**src/rtl/axi_stream_real_source_pkg.sv**
```systemverilog
`default_nettype none
// ============================================================================
// Module      : axi_stream_real_source_pkg
// Description : Shared AXI-Stream structs, data width and FSM state encoding.
// Revision    : 1.0 - initial release
// ============================================================================
package axi_stream_real_source_pkg;

    localparam int DATA_W = 64;

    typedef enum logic [0:0] {
        FILL = 1'b0,
        SEND = 1'b1
    } state_t;

    typedef struct packed {
        logic tready;
    } axi_stream_masteri_slaveo_t;

    typedef struct packed {
        logic              tvalid;
        logic [DATA_W-1:0] tdata;
        logic              tlast;
    } axi_stream_mastero_slavei_t;

endpackage
`default_nettype wire

```
**src/rtl/axi_stream_real_source_if.sv**
```systemverilog
`default_nettype none
// ============================================================================
// Module      : axi_stream_real_source_if
// Description : AXI-Stream link between a master and a downstream slave.
// Revision    : 1.0 - initial release
// ============================================================================
interface axi_stream_real_source_if;
    import axi_stream_real_source_pkg::*;

    axi_stream_masteri_slaveo_t nexti;
    axi_stream_mastero_slavei_t nexto;

    modport master (input nexti, output nexto);
    modport slave  (input nexto, output nexti);

endinterface
`default_nettype wire

```
**src/rtl/axi_stream_frame_buf.sv**
```systemverilog
`default_nettype none
// ============================================================================
// Module      : axi_stream_frame_buf
// Description : DEPTH x DATA_W register file, synchronous write, async read.
// Revision    : 1.0 - initial release
// ============================================================================
module axi_stream_frame_buf
    import axi_stream_real_source_pkg::*;
#(
    parameter int DEPTH = 8
)(
    input  wire logic                           clk,
    input  wire logic                           i_we,
    input  wire logic [$clog2(DEPTH+1)-1:0]     i_waddr,
    input  wire logic [DATA_W-1:0]              i_wdata,
    input  wire logic [$clog2(DEPTH+1)-1:0]     i_raddr,
    output logic      [DATA_W-1:0]              o_rdata
);

    localparam int c_PTR_W = $clog2(DEPTH+1);

    logic [DATA_W-1:0] r_mem [DEPTH];

    always_ff @(posedge clk) begin
        for (int i = 0; i < DEPTH; i++) begin
            if (i_we && (i_waddr == c_PTR_W'(i))) begin
                r_mem[i] <= i_wdata;
            end
        end
    end

    // Out-of-range addresses read as zero.
    always_comb begin
        o_rdata = '0;
        for (int i = 0; i < DEPTH; i++) begin
            if (i_raddr == c_PTR_W'(i)) begin
                o_rdata = r_mem[i];
            end
        end
    end

endmodule
`default_nettype wire

```
**src/rtl/axi_stream_real_source.sv**
```systemverilog
`default_nettype none
// ============================================================================
// Module      : axi_stream_real_source
// Description : Buffers a frame of double words and sends it as one
//               AXI-Stream packet with TLAST on the final beat.
//               Optional macro AXIS_SRC_PROTOCOL_CHECK_EN adds sim checks.
// Revision    : 1.0 - initial release
// ============================================================================
module axi_stream_real_source
    import axi_stream_real_source_pkg::*;
#(
    parameter int DEPTH = 8
)(
    input  wire logic                  clk,
    input  wire logic                  rst,
    input  wire logic                  wr_en,
    input  wire logic [DATA_W-1:0]     wr_data,
    input  wire logic                  start,
    output logic                       busy,
    output logic                       frame_done,
    output logic                       wr_drop,
    axi_stream_real_source_if.master   axis
);

    localparam int                   c_PTR_W = $clog2(DEPTH+1);
    localparam logic [c_PTR_W-1:0]   c_DEPTH = c_PTR_W'(DEPTH);
    localparam logic [c_PTR_W-1:0]   c_ONE   = c_PTR_W'(1);

    state_t              r_state;
    logic [c_PTR_W-1:0]  r_count;
    logic [c_PTR_W-1:0]  r_rd_ptr;
    logic                r_tvalid;
    logic                r_tlast;
    logic [DATA_W-1:0]   r_tdata;
    logic                r_busy;
    logic                r_frame_done;
    logic                r_wr_drop;

    logic                w_wr_accept;
    logic                w_handshake;
    logic [c_PTR_W-1:0]  w_post_count;
    logic [c_PTR_W-1:0]  w_next_ptr;
    logic [c_PTR_W-1:0]  w_rd_addr;
    logic [DATA_W-1:0]   w_rd_data;
    logic [DATA_W-1:0]   w_first_word;

    assign w_wr_accept  = (r_state == FILL) && wr_en && (r_count < c_DEPTH);
    assign w_post_count = w_wr_accept ? (r_count + c_ONE) : r_count;
    assign w_handshake  = r_tvalid && axis.nexti.tready;
    assign w_next_ptr   = r_rd_ptr + c_ONE;
    // Look one beat ahead so the next TDATA can be registered on the handshake.
    assign w_rd_addr    = (r_state == SEND) ? w_next_ptr : '0;
    // A word written in the start cycle is not in the buffer yet.
    assign w_first_word = (w_wr_accept && (r_count == '0)) ? wr_data : w_rd_data;

    axi_stream_frame_buf #(
        .DEPTH   (DEPTH)
    ) u_frame_buf (
        .clk     (clk),
        .i_we    (w_wr_accept),
        .i_waddr (r_count),
        .i_wdata (wr_data),
        .i_raddr (w_rd_addr),
        .o_rdata (w_rd_data)
    );

    always_ff @(posedge clk or negedge rst) begin
        if (!rst) begin
            r_state      <= FILL;
            r_count      <= '0;
            r_rd_ptr     <= '0;
            r_tvalid     <= 1'b0;
            r_tlast      <= 1'b0;
            r_tdata      <= '0;
            r_busy       <= 1'b0;
            r_frame_done <= 1'b0;
            r_wr_drop    <= 1'b0;
        end else begin
            r_frame_done <= 1'b0;
            r_wr_drop    <= 1'b0;
            case (r_state)
                FILL: begin
                    r_wr_drop <= wr_en && !w_wr_accept;
                    r_count   <= w_post_count;
                    if (start && (w_post_count != '0)) begin
                        r_state  <= SEND;
                        r_rd_ptr <= '0;
                        r_tvalid <= 1'b1;
                        r_tdata  <= w_first_word;
                        r_tlast  <= (w_post_count == c_ONE);
                        r_busy   <= 1'b1;
                    end
                end
                SEND: begin
                    r_wr_drop <= wr_en;
                    if (w_handshake) begin
                        if (r_tlast) begin
                            r_state      <= FILL;
                            r_count      <= '0;
                            r_rd_ptr     <= '0;
                            r_tvalid     <= 1'b0;
                            r_tlast      <= 1'b0;
                            r_tdata      <= '0;
                            r_busy       <= 1'b0;
                            r_frame_done <= 1'b1;
                        end else begin
                            r_rd_ptr <= w_next_ptr;
                            r_tdata  <= w_rd_data;
                            r_tlast  <= (w_next_ptr == (r_count - c_ONE));
                        end
                    end
                end
                default: r_state <= FILL;
            endcase
        end
    end

    assign axis.nexto = '{tvalid: r_tvalid, tdata: r_tdata, tlast: r_tlast};
    assign busy       = r_busy;
    assign frame_done = r_frame_done;
    assign wr_drop    = r_wr_drop;

`ifdef AXIS_SRC_PROTOCOL_CHECK_EN
    logic              r_chk_stall;
    logic [DATA_W-1:0] r_chk_data;
    logic              r_chk_last;
    int unsigned       r_chk_stall_cnt;

    always_ff @(posedge clk or negedge rst) begin
        if (!rst) begin
            r_chk_stall     <= 1'b0;
            r_chk_data      <= '0;
            r_chk_last      <= 1'b0;
            r_chk_stall_cnt <= 0;
        end else begin
            r_chk_stall     <= axis.nexto.tvalid && !axis.nexti.tready;
            r_chk_data      <= axis.nexto.tdata;
            r_chk_last      <= axis.nexto.tlast;
            r_chk_stall_cnt <= (axis.nexto.tvalid && !axis.nexti.tready) ?
                               (r_chk_stall_cnt + 1) : 0;
            if (r_chk_stall && !axis.nexto.tvalid) begin
                $error("axis source: TVALID fell without a handshake");
                $finish;
            end
            if (r_chk_stall && ((axis.nexto.tdata != r_chk_data) ||
                                (axis.nexto.tlast != r_chk_last))) begin
                $error("axis source: TDATA/TLAST changed during backpressure");
                $finish;
            end
            if (axis.nexto.tlast && !axis.nexto.tvalid) begin
                $error("axis source: TLAST asserted without TVALID");
                $finish;
            end
            if (r_chk_stall_cnt > 100) begin
                $error("axis source: backpressure exceeded 100 cycles");
                $finish;
            end
        end
    end
`endif

endmodule
`default_nettype wire
```
**src/flat_wrapper.sv**
```systemverilog
// flat-port wrapper written by rule: the top's interface ports become plain ports
module axi_stream_real_source_flat import axi_stream_real_source_pkg::*;
#(
    parameter int DEPTH = 8
)
  (clk, rst, wr_en, wr_data, start, busy, frame_done, wr_drop, axis_nexti, axis_nexto);
  axi_stream_real_source_if axis_i ();
  input  wire logic clk;
  input  wire logic rst;
  input  wire logic wr_en;
  input  wire logic [DATA_W-1:0] wr_data;
  input  wire logic start;
  output logic busy;
  output logic frame_done;
  output logic wr_drop;
  input wire logic [$bits(axis_i.nexti)-1:0] axis_nexti;
  output wire logic [$bits(axis_i.nexto)-1:0] axis_nexto;
  assign axis_i.nexti = axis_nexti;
  assign axis_nexto = axis_i.nexto;
  axi_stream_real_source #(.DEPTH(DEPTH)) u_core (.clk(clk), .rst(rst), .wr_en(wr_en), .wr_data(wr_data), .start(start), .busy(busy), .frame_done(frame_done), .wr_drop(wr_drop), .axis(axis_i));
endmodule
```
**config.mk**
```make
export PLATFORM = asap7
export DESIGN_NAME = axi_stream_real_source_flat
export DESIGN_NICKNAME = d
export VERILOG_FILES = /design/src/rtl/axi_stream_real_source_pkg.sv /design/src/rtl/axi_stream_real_source_if.sv /design/src/rtl/axi_stream_frame_buf.sv /design/src/rtl/axi_stream_real_source.sv /design/src/flat_wrapper.sv
export SDC_FILE = /design/constraint.sdc
export NUM_CORES = 1
export LEC_CHECK = 0
export BUFFER_PORTS_ARGS = -buffer_cell BUFx4_ASAP7_75t_R
export CAP_MARGIN = 30
export CORE_AREA = 1.5 1.5 40.1 36.4
export CORNER = TC
export DETAILED_ROUTE_END_ITERATION = 10
export DIE_AREA = 0 0 41.6 37.9
export GPL_TIMING_DRIVEN = 0
export PLACE_DENSITY = 0.54
export SLEW_MARGIN = 20
export SYNTH_ARGS = -nofsm -noshare
export SYNTH_HDL_FRONTEND = slang
export SYNTH_SLANG_ARGS = --single-unit
```
**constraint.sdc**
```tcl
# times in ps, capacitances in fF
create_clock -name clk -period 865 [get_ports clk]
set_input_delay 86.5 -clock clk [delete_from_list [all_inputs] [get_ports clk]]
set_output_delay 86.5 -clock clk [all_outputs]
set_load 1 [all_outputs]
```
==> results of run 1 <==
==> kinds of logic after synthesis <==
logic type | Yosys count | synth area share
compound gates | 1004 | 0.276
xor+xnor | 8 | 0.00322
simple gates | 780 | 0.175
other cells | 1 | 0.000110
flops | 589 | 0.448
buf+inv | 644 | 0.0976
==> worst min path at each step <==
| stage | start | end | depth (start not counted) |
|---|---|---|---|
| CTS | wr_data[18] | u_core.u_frame_buf.r_mem[0][82]$_DFFE_PP_ | 2 |
| finish | rst | u_core.r_tdata[54]$_DFFE_PN0P_ | 2 |
| detailed placement | u_core.u_frame_buf.r_mem[0][126]$_DFFE_PP_ | u_core.u_frame_buf.r_mem[0][126]$_DFFE_PP_ | 2 |
| global placement | u_core.u_frame_buf.r_mem[0][126]$_DFFE_PP_ | u_core.u_frame_buf.r_mem[0][126]$_DFFE_PP_ | 2 |
| floorplan | rst | u_core.frame_done$_DFF_PN0_ | 0 |
| global route | rst | u_core.r_tdata[54]$_DFFE_PN0P_ | 2 |
==> power by group <==
group          internal, mW  leakage, nW  switching, mW
Clock                 0.326         21.6          0.300
Sequential             1.38          127          0.218
Combinational         0.734          229          0.698
Total                  2.44          377           1.22
==> critical path, cell delays in order, from the launching register on <==
cell	delay [ps]
DFFASRHQNx1	59
BUFx6f	25
BUFx3	36
OR3x1	38
AND2x2	46
BUFx2	46
BUFx2	42
AO221x1	37
==> layout make-up <==
type	instances	share of cell area
multi-input combinational	1792	0.417
sequential	589	0.412
buffer	307	0.0556
inverter	337	0.0342
clock buffer	49	0.0304
tap	321	0.0216
timing repair buffer	76	0.0188
tie	77	0.00777
clock inverter	11	0.00232
==> state kept, by name (all words and copies together) (netlist names) <==
signal,count
u_core.frame_done,1
u_core.r_rd_ptr,4
u_core.r_tdata,64
u_core.r_state,1
u_core.wr_drop,1
u_core.r_tlast,1
u_core.r_count,4
u_core.r_tvalid,1
u_core.u_frame_buf.r_mem,512
==> Yosys cell counts (6+ instances only) <==
| cell | n |
|---|---|
| DFFASRHQNx1 | 77 |
| AND4x1 | 7 |
| OAI22x1 | 85 |
| AO222x2 | 64 |
| AND3x1 | 72 |
| AOI21x1 | 66 |
| DFFHQNx1 | 512 |
| AND2x2 | 9 |
| OR3x1 | 27 |
| OA22x2 | 65 |
| OR2x2 | 65 |
| BUFx3 | 37 |
| BUFx6f | 9 |
| OR4x1 | 46 |
| INVx1 | 335 |
| XNOR2x2 | 6 |
| NOR2x1 | 539 |
| AO21x1 | 587 |
| BUFx2 | 253 |
| OA211x2 | 64 |
| AO221x1 | 65 |
| BUFx4f | 7 |
| NAND2x1 | 8 |
==> metrics by stage <==
step	worst slack, ps	cell area, um2	power, mW	hold slack, ps
4_1_cts	497	433	3.67	15.5
2_1_floorplan	572	402	2.78	65.3
5_1_grt	492	433	3.78	4.30
6_report	502	433	3.66	10.4
3_3_place_gp	481	418	3.05	68.9
3_5_place_dp	482	418	3.06	68.9
==> metal layers <==
layer | up-vias | part of all wire
M2 | 16500 | 0.43
M4 | 172 | 0.068
M7 | - | 0
M6 | 0 | 0
M5 | 2 | 0.030
M3 | 1450 | 0.47
M1 | 10500 | -
==> reports/results.txt, run 1 <==
The via count of the first global-routing pass was 24700. The floorplan step set the die height to 37.9 um. The most common cell after layout, fill and taps aside was AO21x1. Clock tree synthesis found a total of 589 sinks. Across the VDD grid, the largest voltage drop is 2160 uV. Setup violations remaining at the end of the flow were counted as 0. Post-synthesis instance area: 398 um2.

The M3 wirelength from detailed routing is 5380 um, and the M4 demand-to-capacity share in global routing is 0.0149. The category of the critical setup timing path is flop to flop. STA puts the critical path data arrival time at 435 ps. Entering global routing, the biggest net connects 78 pins. 138 I/O pins were placed. The number of max-cap violations was 0.

The region available for standard cell placement spans 1330 um2. Critical register-to-register path startpoint: u_core.r_state$_DFF_PN0_. From synthesis to final layout, the design area changed by 8.79%. Time the worst path needs with I/O delays and setup: 363 ps. Via total after detailed routing: 28600.

The run gives 3 as the number of buffers on the longest clock path. The transition time of the tightest slew-check pin came out at 108 ps. The worst-skew pair later-pin latency was 98 ps. Final core utilization: 0.325. The worst register-to-register path ends at u_core.r_tdata[20]$_DFFE_PN0P_.

The count of buffers added on input and output ports is 73. The tools report the start point of the critical path as u_core.r_state$_DFF_PN0_. Post-CTS timing repair inserted 0 buffers for setup. After detailed routing, the number of vias per cell comes to 8.04.

The run gives 0 ps as the final-layout setup total negative slack. In this run the number of H-tree levels came out at 2. The worst setup path is captured at a flop.

The tools report the final number of max-transition violations as 0. After synthesis, the cell types taking the most area are DFFHQNx1 37%, AO21x1 13%, NOR2x1 12%. Timing would allow up to 2760 MHz. The final clock period utilization by the worst path is 0.419, and the worst setup slack for register-to-register paths is 502 ps. Clock skew on the completed layout was measured at 12.1 ps. TritonCTS built the clock tree. The tools report the number of rows created at floorplan as 128. Wires add up to 11500 um.

For this block, the initial DRC count from the detailed router was 781. The top cell type's share of synthesized area works out to 0.375. The filler cells instantiated in the layout total 6250.

In this run the worst hold path is classified as input pin to async pin. In this run the remaining antenna-violating nets after routing total 0. The tools report the number of buffers added by the clock tree synthesis step as 34.

The share of flip-flops with an asynchronous set or reset was 0.131; the depth of the most critical reg-to-reg path was 7. For the count of TritonRoute iterations in the first routing pass, the log shows 4. The cell count after synthesis was 3026.

The flow ran to the end, and the final reports show no timing, DRC or antenna violations. The last element of the critical path was u_core.r_tdata[20]$_DFFE_PN0P_. A synthesized cell averages 0.132 um2. Counting tap cells, the placed design contains a total of 3496 instances. The routing usage on M3 was 0.168; the register bit total from synthesis was 589. The run gives 178 um2 as the storage element area.

The logs give 0.299 for the starting utilization of the core area and 1580 um2 for the total die area. The biggest area contributor in the post-synthesis netlist is DFFHQNx1. The final number of hold-violating endpoints was 0; the power per cell area was 8450 nW/um2.

Buffers inserted to repair hold after CTS numbered 0. For this run, the post-layout net count is 3283. The layer flagged by global routing as most heavily used is M2. The tools report the worst path required time as 938 ps. The tightest slew margin relative to the limit was 0.661. The antenna diode count is 0.

The clock tree root driver cell was BUFx8. After clock tree synthesis, the clock-pin slew on the worst setup and hold paths is 18 ps. The static power due to leakage is 377 nW, and the number of standard cells in the layout, taps in and fillers out is 3559. Of all nets on the critical path, the largest fanout is 10.

In the layout the commonest cells are 587 x AO21x1, 539 x NOR2x1, 512 x DFFHQNx1. Element type at the critical path start: a flop. The routability congestion estimate from global placement was 0.566.

Among all flip-flop cells after synthesis, the most frequent one is DFFHQNx1. The logs give 0.448 for the sequential share of the synthesized area and 8060 um for the detailed placer's ending HPWL. In this run, distinct cell masters in the synthesized netlist total 35. After global routing the overflow that remains totals 0.

After detailed routing, the M4 layer carries 777 um of wire. In this run the horizontal extent of the chip is 41.6 um. The share of layout cells above drive strength 1 is 0.224, and the multi-input combinational cell area is 181 um2.

The number of warnings printed during yosys synthesis came out at 1. Setup repair after global routing left no endpoint under its margin. The mean routed wirelength per cell was 3.22 um. The run gives 0.0847 as the all-layer global routing usage. For this block, wires on M2 add up to 4960 um.

Global routing usage on M2: 0.211. The wire length of the first global-routing pass came out at 16200 um. After clock tree synthesis, the repair step resized 0 gates. The tools report the DRC violation count after routing as 0.
No activity file was read; power rests on OpenSTA's default activity.
==> inputs of run 2 (changes only) <==
- clock period: 865 -> 359 ps (I/O delays scaled with it)
==> run 2 against run 1 <==
Against the previous run: flip-flop and latch count did not move; non-clock buffer count increased by 189; sequential share of layout area is 1.3 points lower; clock power rose by 140%; final area increased by 3.2%; first-iteration DRC count is 9.5% lower; fmax rose by 2.9%; largest cell class unchanged; largest power group unchanged; clock skew about the same; total power rose by 140%.
==> reports/results.txt, run 2 (same netlist as run 1, synthesis figures left out) <==
The flow ran to the end, and the final reports show no timing, DRC or antenna violations. For the number of buffers added by the clock tree synthesis step, the log shows 34 (unchanged). Internal power of the cells: 5.92 mW (+140%). The total die area is 1580 um2 (unchanged), and the time the worst path needs with I/O delays and setup is 353 ps (-10.2 ps). The horizontal die dimension was 41.6 um (unchanged); the final number of hold-violating endpoints was 0 (unchanged). The switching fraction of total power was 0.333 (+0.000850). The net switching power came out at 2.95 mW (+140%). Worst clock skew: 12.1 ps (-0.0170 ps). The final clock period utilization by the worst path is 0.982 (+0.563), and the largest stage delay on the critical path is 60 ps (about the same). The DRC violation count after routing is 0 (unchanged), and the starting utilization of the core area is 0.299 (unchanged). The worst setup path is launched from a flop. Leaving out fill and tap cells, the most frequent cell in the layout is AO21x1.

The number of rows created at floorplan came out at 128 (unchanged). The critical path goes through BUFx6f, NAND2x1, OR4x1, NOR2x1, BUFx2, BUFx2, NOR2x1, AO21x1. The total global routing overflow was 0 (unchanged).

The setup path with the least slack is of type flop to flop. The violation count after the first detailed-route iteration is 707 (-9.5%). TritonCTS built the clock tree. The mean routed wirelength per cell is 3.18 um (-1.4%), and the clock edge transition at the registers on the reported setup and hold paths is 18 ps (about the same). The highest attainable clock frequency was 2840 MHz (+2.9%).

The wire length of the first global-routing pass came out at 16800 um (+3.7%). STA classifies the critical path endpoint as a flop. In the layout the commonest cells are 587 x AO21x1, 539 x NOR2x1, 512 x DFFHQNx1. The slowest stage of the critical path belongs to the cell BUFx2. The all-layer global routing usage is 0.0880 (+0.00331), and the maximum fanout along the worst path is 10 (unchanged). The run gives 3472 (+5.8%) as the net count reported at finish.

The number of buffers on the longest clock path was 3 (unchanged). The via count of the first global-routing pass was 25800 (+4.1%). The logs give 5180 uV (+140%) for the worst vdd rail ir drop and 0 ps (unchanged) for the final-layout setup total negative slack. The antenna diode count was 0 (unchanged); the part of the power in the clock network was 0.170 (about the same).

The final core utilization was 0.335 (+0.0103); the via total after detailed routing was 29600 (+3.5%). The transition time of the tightest slew-check pin was 118 ps (+9.35 ps); the static power due to leakage was 390 nW (+3.4%). The flip-flop count of the largest register, all copies and words added was 512 (unchanged); the layout filler cell count was 6381 (+2.1%).

Relative to the synthesized area, the layout overhead comes to 12.2%. Number of vias per cell after detailed routing: 7.90 (-1.7%). The worst-skew pair later-pin latency came out at 98 ps (about the same). The number of I/O port buffers was 73 (unchanged); the routability congestion estimate from global placement was 0.566 (unchanged). The detailed placer's ending HPWL was 8060 um (unchanged); the final number of max-transition violations was 0 (unchanged). The run gives 2 (unchanged) as the number of H-tree branching levels.

u_core.u_frame_buf.r_mem holds more flip-flops than any other register. The number of max-cap violations is 0 (unchanged), and the combinational fraction of design power is 0.395 (+0.004). For the count of endpoints failing setup in the final report, the log shows 0 (unchanged).

For the count of TritonRoute iterations in the first routing pass, the log shows 4 (unchanged). Kind of path behind the tightest hold check: input pin to flop. The total wirelength of the detailed-routed design is 11900 um (+3.9%). The largest net degree at the start of global routing was 56 (-28%). The critical path data arrival time is 439 ps (+4 ps), and the share of layout cells above drive strength 1 is 0.267 (+0.0428). Setup repair after global routing could not meet its margin everywhere. The run gives 445 ps (-492 ps) as the worst path required time.

The power per cell area works out to 19900 nW/um2 (+130%). The largest registers in the layout are u_core.u_frame_buf.r_mem: 512 flops, u_core.r_tdata: 64 flops. Die span in y: 37.9 um (unchanged). The root buffer cell chosen for the clock tree is BUFx8.

For the number of primary I/O pins, the log shows 138 (unchanged). The logs give 589 (unchanged) for the CTS sink count and 1330 um2 (unchanged) for the placeable core region. The tools report the tightest slew margin relative to the limit as 0.632 (-0.0292).

The run gives 0 (unchanged) as the antenna violation net count after detailed routing. The share of power burned in registers came out at 0.435 (-0.003).
-- run 2: cell types whose count changed in the layout (fill, tap and decap cells not counted) --
| cell | delta |
|---|---|
| BUFx24 | +1 |
| BUFx16f | -2 |
| BUFx2 | +186 |
| BUFx3 | +4 |
-- run 2: path summary, 6_finish.rpt --
kind / endpoint / from / slack (ps) / cells past startpoint
min in group asynchronous: u_core.r_tdata[62]$_DFFE_PN0P_ / rst / 16 / 5
worst min-delay path: u_core.u_frame_buf.r_mem[0][46]$_DFFE_PP_ / wr_data[46] / 7 / 4
max in group asynchronous: u_core.r_tdata[40]$_DFFE_PN0P_ / rst / 246 / 6
worst max-delay path: u_core.u_frame_buf.r_mem[0][202]$_DFFE_PP_ / u_core.r_state$_DFF_PN0_ / 6 / 8
worst max register to register: u_core.u_frame_buf.r_mem[0][202]$_DFFE_PP_ / u_core.r_state$_DFF_PN0_ / 6 / 8
worst min register to register: u_core.u_frame_buf.r_mem[0][126]$_DFFE_PP_ / u_core.u_frame_buf.r_mem[0][126]$_DFFE_PP_ / 69 / 2
-- run 2: layout make-up --
class	instances	area, um2	share of cell area
plain buffers	306	24.1	0.0538
clock buffers	49	13.2	0.0295
clock inverters	11	1.01	0.00225
inverters	337	14.8	0.0331
multi-input cells	1792	181	0.405
flip-flops and latches	589	178	0.399
well taps	321	9.36	0.0209
tie cells	77	3.37	0.00754
repair buffers	266	21.9	0.0490
-- run 2: metal layers --
metal | GRT usage | vias to the layer above | wire length, um
M7 | 0 | - | 0
M6 | 0 | 0 | 15
M5 | 0.0117 | 4 | 218
M4 | 0.0138 | 168 | 777
M3 | 0.181 | 1590 | 5770
M2 | 0.219 | 16900 | 5130
M1 | - | 10900 | -
-- run 2: critical path, delay by kind of cell (launching register included) --
family / cells / cell delay [ps]
buffers and inverters: 3 / 139
AND/OR/NAND/NOR: 4 / 107
flip-flops: 1 / 59
AO/OA/AOI/OAI: 1 / 24
-- run 2: power groups by stage --
stage	Combinational (mW)	Clock [mW]	Sequential [mW]
global placement	3.43	0	3.93
detailed placement	3.44	0	3.93
finish	3.50	1.51	3.86
global route	3.67	1.57	3.91
CTS	3.50	1.52	3.87
floorplan	2.81	0	3.88
-- run 2: per-stage QoR --
| step | instances | total power [mW] | area [um2] | hold slack [ps] | setup slack, ps |
|---|---|---|---|---|---|
| floorplan | 3102 | 6.70 | 402 | 14.7 | 66.3 |
| global route | 3748 | 9.15 | 447 | 0.960 | -4.87 |
| detailed placement | 3496 | 7.37 | 418 | 68.9 | 5.46 |
| finish | 3748 | 8.87 | 447 | 6.95 | 6.42 |
| global placement | 3496 | 7.36 | 418 | 68.9 | 4.10 |
| CTS | 3747 | 8.88 | 446 | 0.150 | 1.93 |
-- run 2: repair_timing --
| item | 4_1_cts | 5_1_grt |
|---|---|---|
| endpoints found under the setup margin | 0 | 49 |
| hold buffers | 191 | 1 |
| setup buffers | 0 | 0 |
| hold endpoints to repair | 645 | 4 |
| gates resized for setup | 0 | 4 |
==> inputs of run 3 (changes only) <==
==> constraint.sdc (replaced) <==
# times in ps, capacitances in fF
create_clock -name clk -period 359 [get_ports clk]
set_input_delay 53.85 -clock clk [delete_from_list [all_inputs] [get_ports clk]]
set_output_delay 53.85 -clock clk [all_outputs]
set_load 1 [all_outputs]
==> run 3 against run 2 <==
Against the previous run: global-route usage is 0.32 points lower; sequential share of layout area is 0.81 points higher; first-iteration DRC count is 2.4% lower; die area stayed put; clock power hardly changed; total power is 0.42% lower; register-to-register slack hardly changed; non-clock buffer count is 123 lower; utilization is 0.66 points lower; critical endpoint is now u_core.r_tdata[34]$_DFFE_PN0P_; largest power group unchanged.
==> reports/results.txt, run 3 (same netlist as run 1, synthesis figures left out) <==
The internal power of the cells was 5.90 mW (-0.30%); the number of cells on the critical path was 8 (unchanged). The tools report the tightest slew margin relative to the limit as 0.665 (+0.0324). The worst setup slack before clock tree synthesis came out at 5.46 ps (unchanged). Depth of the most critical reg-to-reg path: 8 (unchanged). The count of endpoints failing setup in the final report came out at 0 (unchanged). The net switching power is 2.93 mW (-0.68%), and the worst clock skew is 11.4 ps (-0.641 ps). The cell type of the slowest stage on the worst timing path was DFFASRHQNx1. Number of max-cap violations: 0 (unchanged). The number of primary I/O pins is 138 (unchanged). Number of cells in the design after placement: 3496 (unchanged). The number of standard cells in the layout, taps in and fillers out came out at 3625 (-3.3%). The final-layout setup total negative slack came out at 0 ps (unchanged).

The run gives 78 (+39%) as the largest net degree at the start of global routing. The most common cell after layout, fill and taps aside was AO21x1. The count of TritonRoute iterations in the first routing pass is 4 (unchanged).

The category of cells accounting for the largest share of critical-path delay was buffers and inverters. The largest registers in the layout are u_core.u_frame_buf.r_mem: 512 flops, u_core.r_tdata: 64 flops. The clock edge transition at the registers on the reported setup and hold paths works out to 20 ps (+2 ps). The share of layout cells above drive strength 1 is 0.240 (-0.0273). The combinational fraction of design power came out at 0.392 (-0.003).

The routability congestion estimate from global placement was 0.566 (unchanged). Placement-stage cell area: 418 um2 (unchanged). The logs give 8060 um (unchanged) for the detailed placer's ending HPWL and 690 (-2.4%) for the violation count after the first detailed-route iteration. The number of buffers inserted by post-CTS setup repair is 0 (unchanged).

The category of the critical setup timing path is flop to flop. The critical register-to-register path startpoint is u_core.r_state$_DFF_PN0_. STA classifies the critical path startpoint as a flop. The cell depth of the worst min-delay path was 3 (-1); the number of I/O port buffers was 73 (unchanged). The DRC violation count after routing was 0 (unchanged); the horizontal die dimension was 41.6 um (unchanged). The die span in y was 37.9 um (unchanged). The all-layer global routing usage was 0.0848 (-0.00321). Number of buffers added by the clock tree synthesis step: 34 (unchanged). Endpoint class of the critical path: a flop.

The final clock period utilization by the worst path works out to 0.980 (-0.00172). The number of buffer and inverter instances along the worst setup path is 4 (+1). The CTS sink count was 589 (unchanged). The number of vias per cell after detailed routing was 7.97 (+0.90%); the time the worst path needs with I/O delays and setup was 352 ps (-0.617 ps). The startpoint of the lowest-slack hold path is wr_data[20].

The mean routed wirelength per cell is 3.16 um (-0.41%). The largest stage delay on the critical path was 61 ps (about the same). For the total wirelength of the detailed-routed design, the log shows 11500 um (-3.7%).

The hold path endpoint is u_core.u_frame_buf.r_mem[0][148]$_DFFE_PP_. Setup repair after global routing could not meet its margin everywhere. For the worst path required time, the log shows 433 ps (-12 ps).

For the net count reported at finish, the log shows 3349 (-3.5%). The critical path data arrival time was 426 ps (-13 ps). The critical path goes through BUFx6f, BUFx3, OR4x1, BUFx3, BUFx2, OAI22x1, OR3x1, AO221x1. The final worst hold slack is 7.57 ps (+0.620 ps).

The logs give 25100 (-2.4%) for the via count of the first global-routing pass and 2 (unchanged) for the number of H-tree branching levels. The total non-filler cell area in the finished layout was 438 um2 (-2.0%); the starting utilization of the core area was 0.299 (unchanged). Total global routing overflow: 0 (unchanged). The total die area was 1580 um2 (unchanged). The wire length of the first global-routing pass was 16300 um (-3.1%); the power per cell area was 20200 nW/um2 (+1.6%). The library cells used most frequently in the layout, excluding fill and tap cells, are 587 x AO21x1, 539 x NOR2x1, 512 x DFFHQNx1. The highest attainable clock frequency was 2840 MHz (+0.18%). The overall power is 8.83 mW (-0.42%). The logs give 128 (unchanged) for the number of rows created at floorplan and 0 (unchanged) for the final number of max-transition violations.

From synthesis to final layout, the design area changed by 10.0%. The cell repeated most along the worst path was BUFx3. The run gives 382 nW (-2.1%) as the static power due to leakage. For the antenna diode count, the log shows 0 (unchanged). The kind of path behind the tightest hold check is input pin to flop. The transition time of the tightest slew-check pin is 107 ps (-10.4 ps). Number of buffers on the longest clock path: 3 (unchanged). The share of power burned in registers was 0.437 (+0.002); the via total after detailed routing was 28900 (-2.4%). The flow ran to the end, and the final reports show no timing, DRC or antenna violations.

The run gives 0.329 (-0.00663) as the final core utilization. Worst vdd rail ir drop: 5170 uV (-0.15%). The part of the power in the clock network came out at 0.171 (about the same). Clock tree root driver cell: BUFx8.

Capturing point of the worst reg2reg path: u_core.r_tdata[34]$_DFFE_PN0P_. The largest register by flop count is u_core.u_frame_buf.r_mem. The tools report the worst setup slack for register-to-register paths as 7 ps (about the same). The switching fraction of total power came out at 0.332 (-0.000851). TritonCTS built the clock tree.

The tools report the worst-skew pair later-pin latency as 98 ps (about the same). The maximum fanout along the worst path was 10 (unchanged); the antenna violation net count after detailed routing was 0 (unchanged). The logs give 0 (unchanged) for the final number of hold-violating endpoints and 1330 um2 (unchanged) for the placeable core region. The flip-flop count of the largest register, all copies and words added was 512 (unchanged); the final worst slack was 7.04 ps (+0.617 ps).
-- run 3: power groups by stage --
stage	Sequential (mW)	Clock (mW)	Combinational, mW
3_5_place_dp	3.93	0	3.44
3_3_place_gp	3.93	0	3.43
2_1_floorplan	3.88	0	2.81
5_1_grt	3.91	1.57	3.65
4_1_cts	3.87	1.52	3.47
6_report	3.86	1.51	3.46
-- run 3: cell type report --
| cell class | count | area, um2 |
|---|---|---|
| Tap cell | 321 | 9.36 |
| Tie cell | 77 | 3.37 |
| Sequential cell | 589 | 178 |
| Fill cell | 6290 | 894 |
| Clock inverter | 11 | 1.01 |
| Multi-Input combinational cell | 1792 | 181 |
| Inverter | 337 | 14.8 |
| Buffer | 306 | 24.1 |
| Timing Repair Buffer | 143 | 13.0 |
| Clock buffer | 49 | 13.2 |
-- run 3: tightest hold or removal path: stages --
cell and delay (ps):
BUFx2 15, BUFx2 26, AO21x1 25
-- run 3: worst max path at each step --
stage	startpoint	to	slack (ps)
after CTS	u_core.r_state$_DFF_PN0_	u_core.r_tdata[20]$_DFFE_PN0P_	2
after global routing	u_core.r_state$_DFF_PN0_	u_core.u_frame_buf.r_mem[0][210]$_DFFE_PP_	-5
after floorplan	u_core.r_state$_DFF_PN0_	u_core.r_tdata[31]$_DFFE_PN0P_	66
after global placement	u_core.r_state$_DFF_PN0_	u_core.r_tdata[20]$_DFFE_PN0P_	4
after detailed placement	u_core.r_state$_DFF_PN0_	u_core.r_tdata[15]$_DFFE_PN0P_	5
final	u_core.r_state$_DFF_PN0_	u_core.r_tdata[34]$_DFFE_PN0P_	7
-- run 3: per-layer routing --
layer | track usage | routed length, um
M2 | 0.211 | 4970
M3 | 0.172 | 5490
M4 | 0.0141 | 766
M5 | 0.0127 | 245
M6 | 0 | 0
M7 | 0 | 0
-- run 3: repair_timing --
action                                 CTS  global route
endpoints found under the hold margin  464            21
hold buffers                            66             2
gates resized for setup                  0             4
setup endpoints to repair                0            48
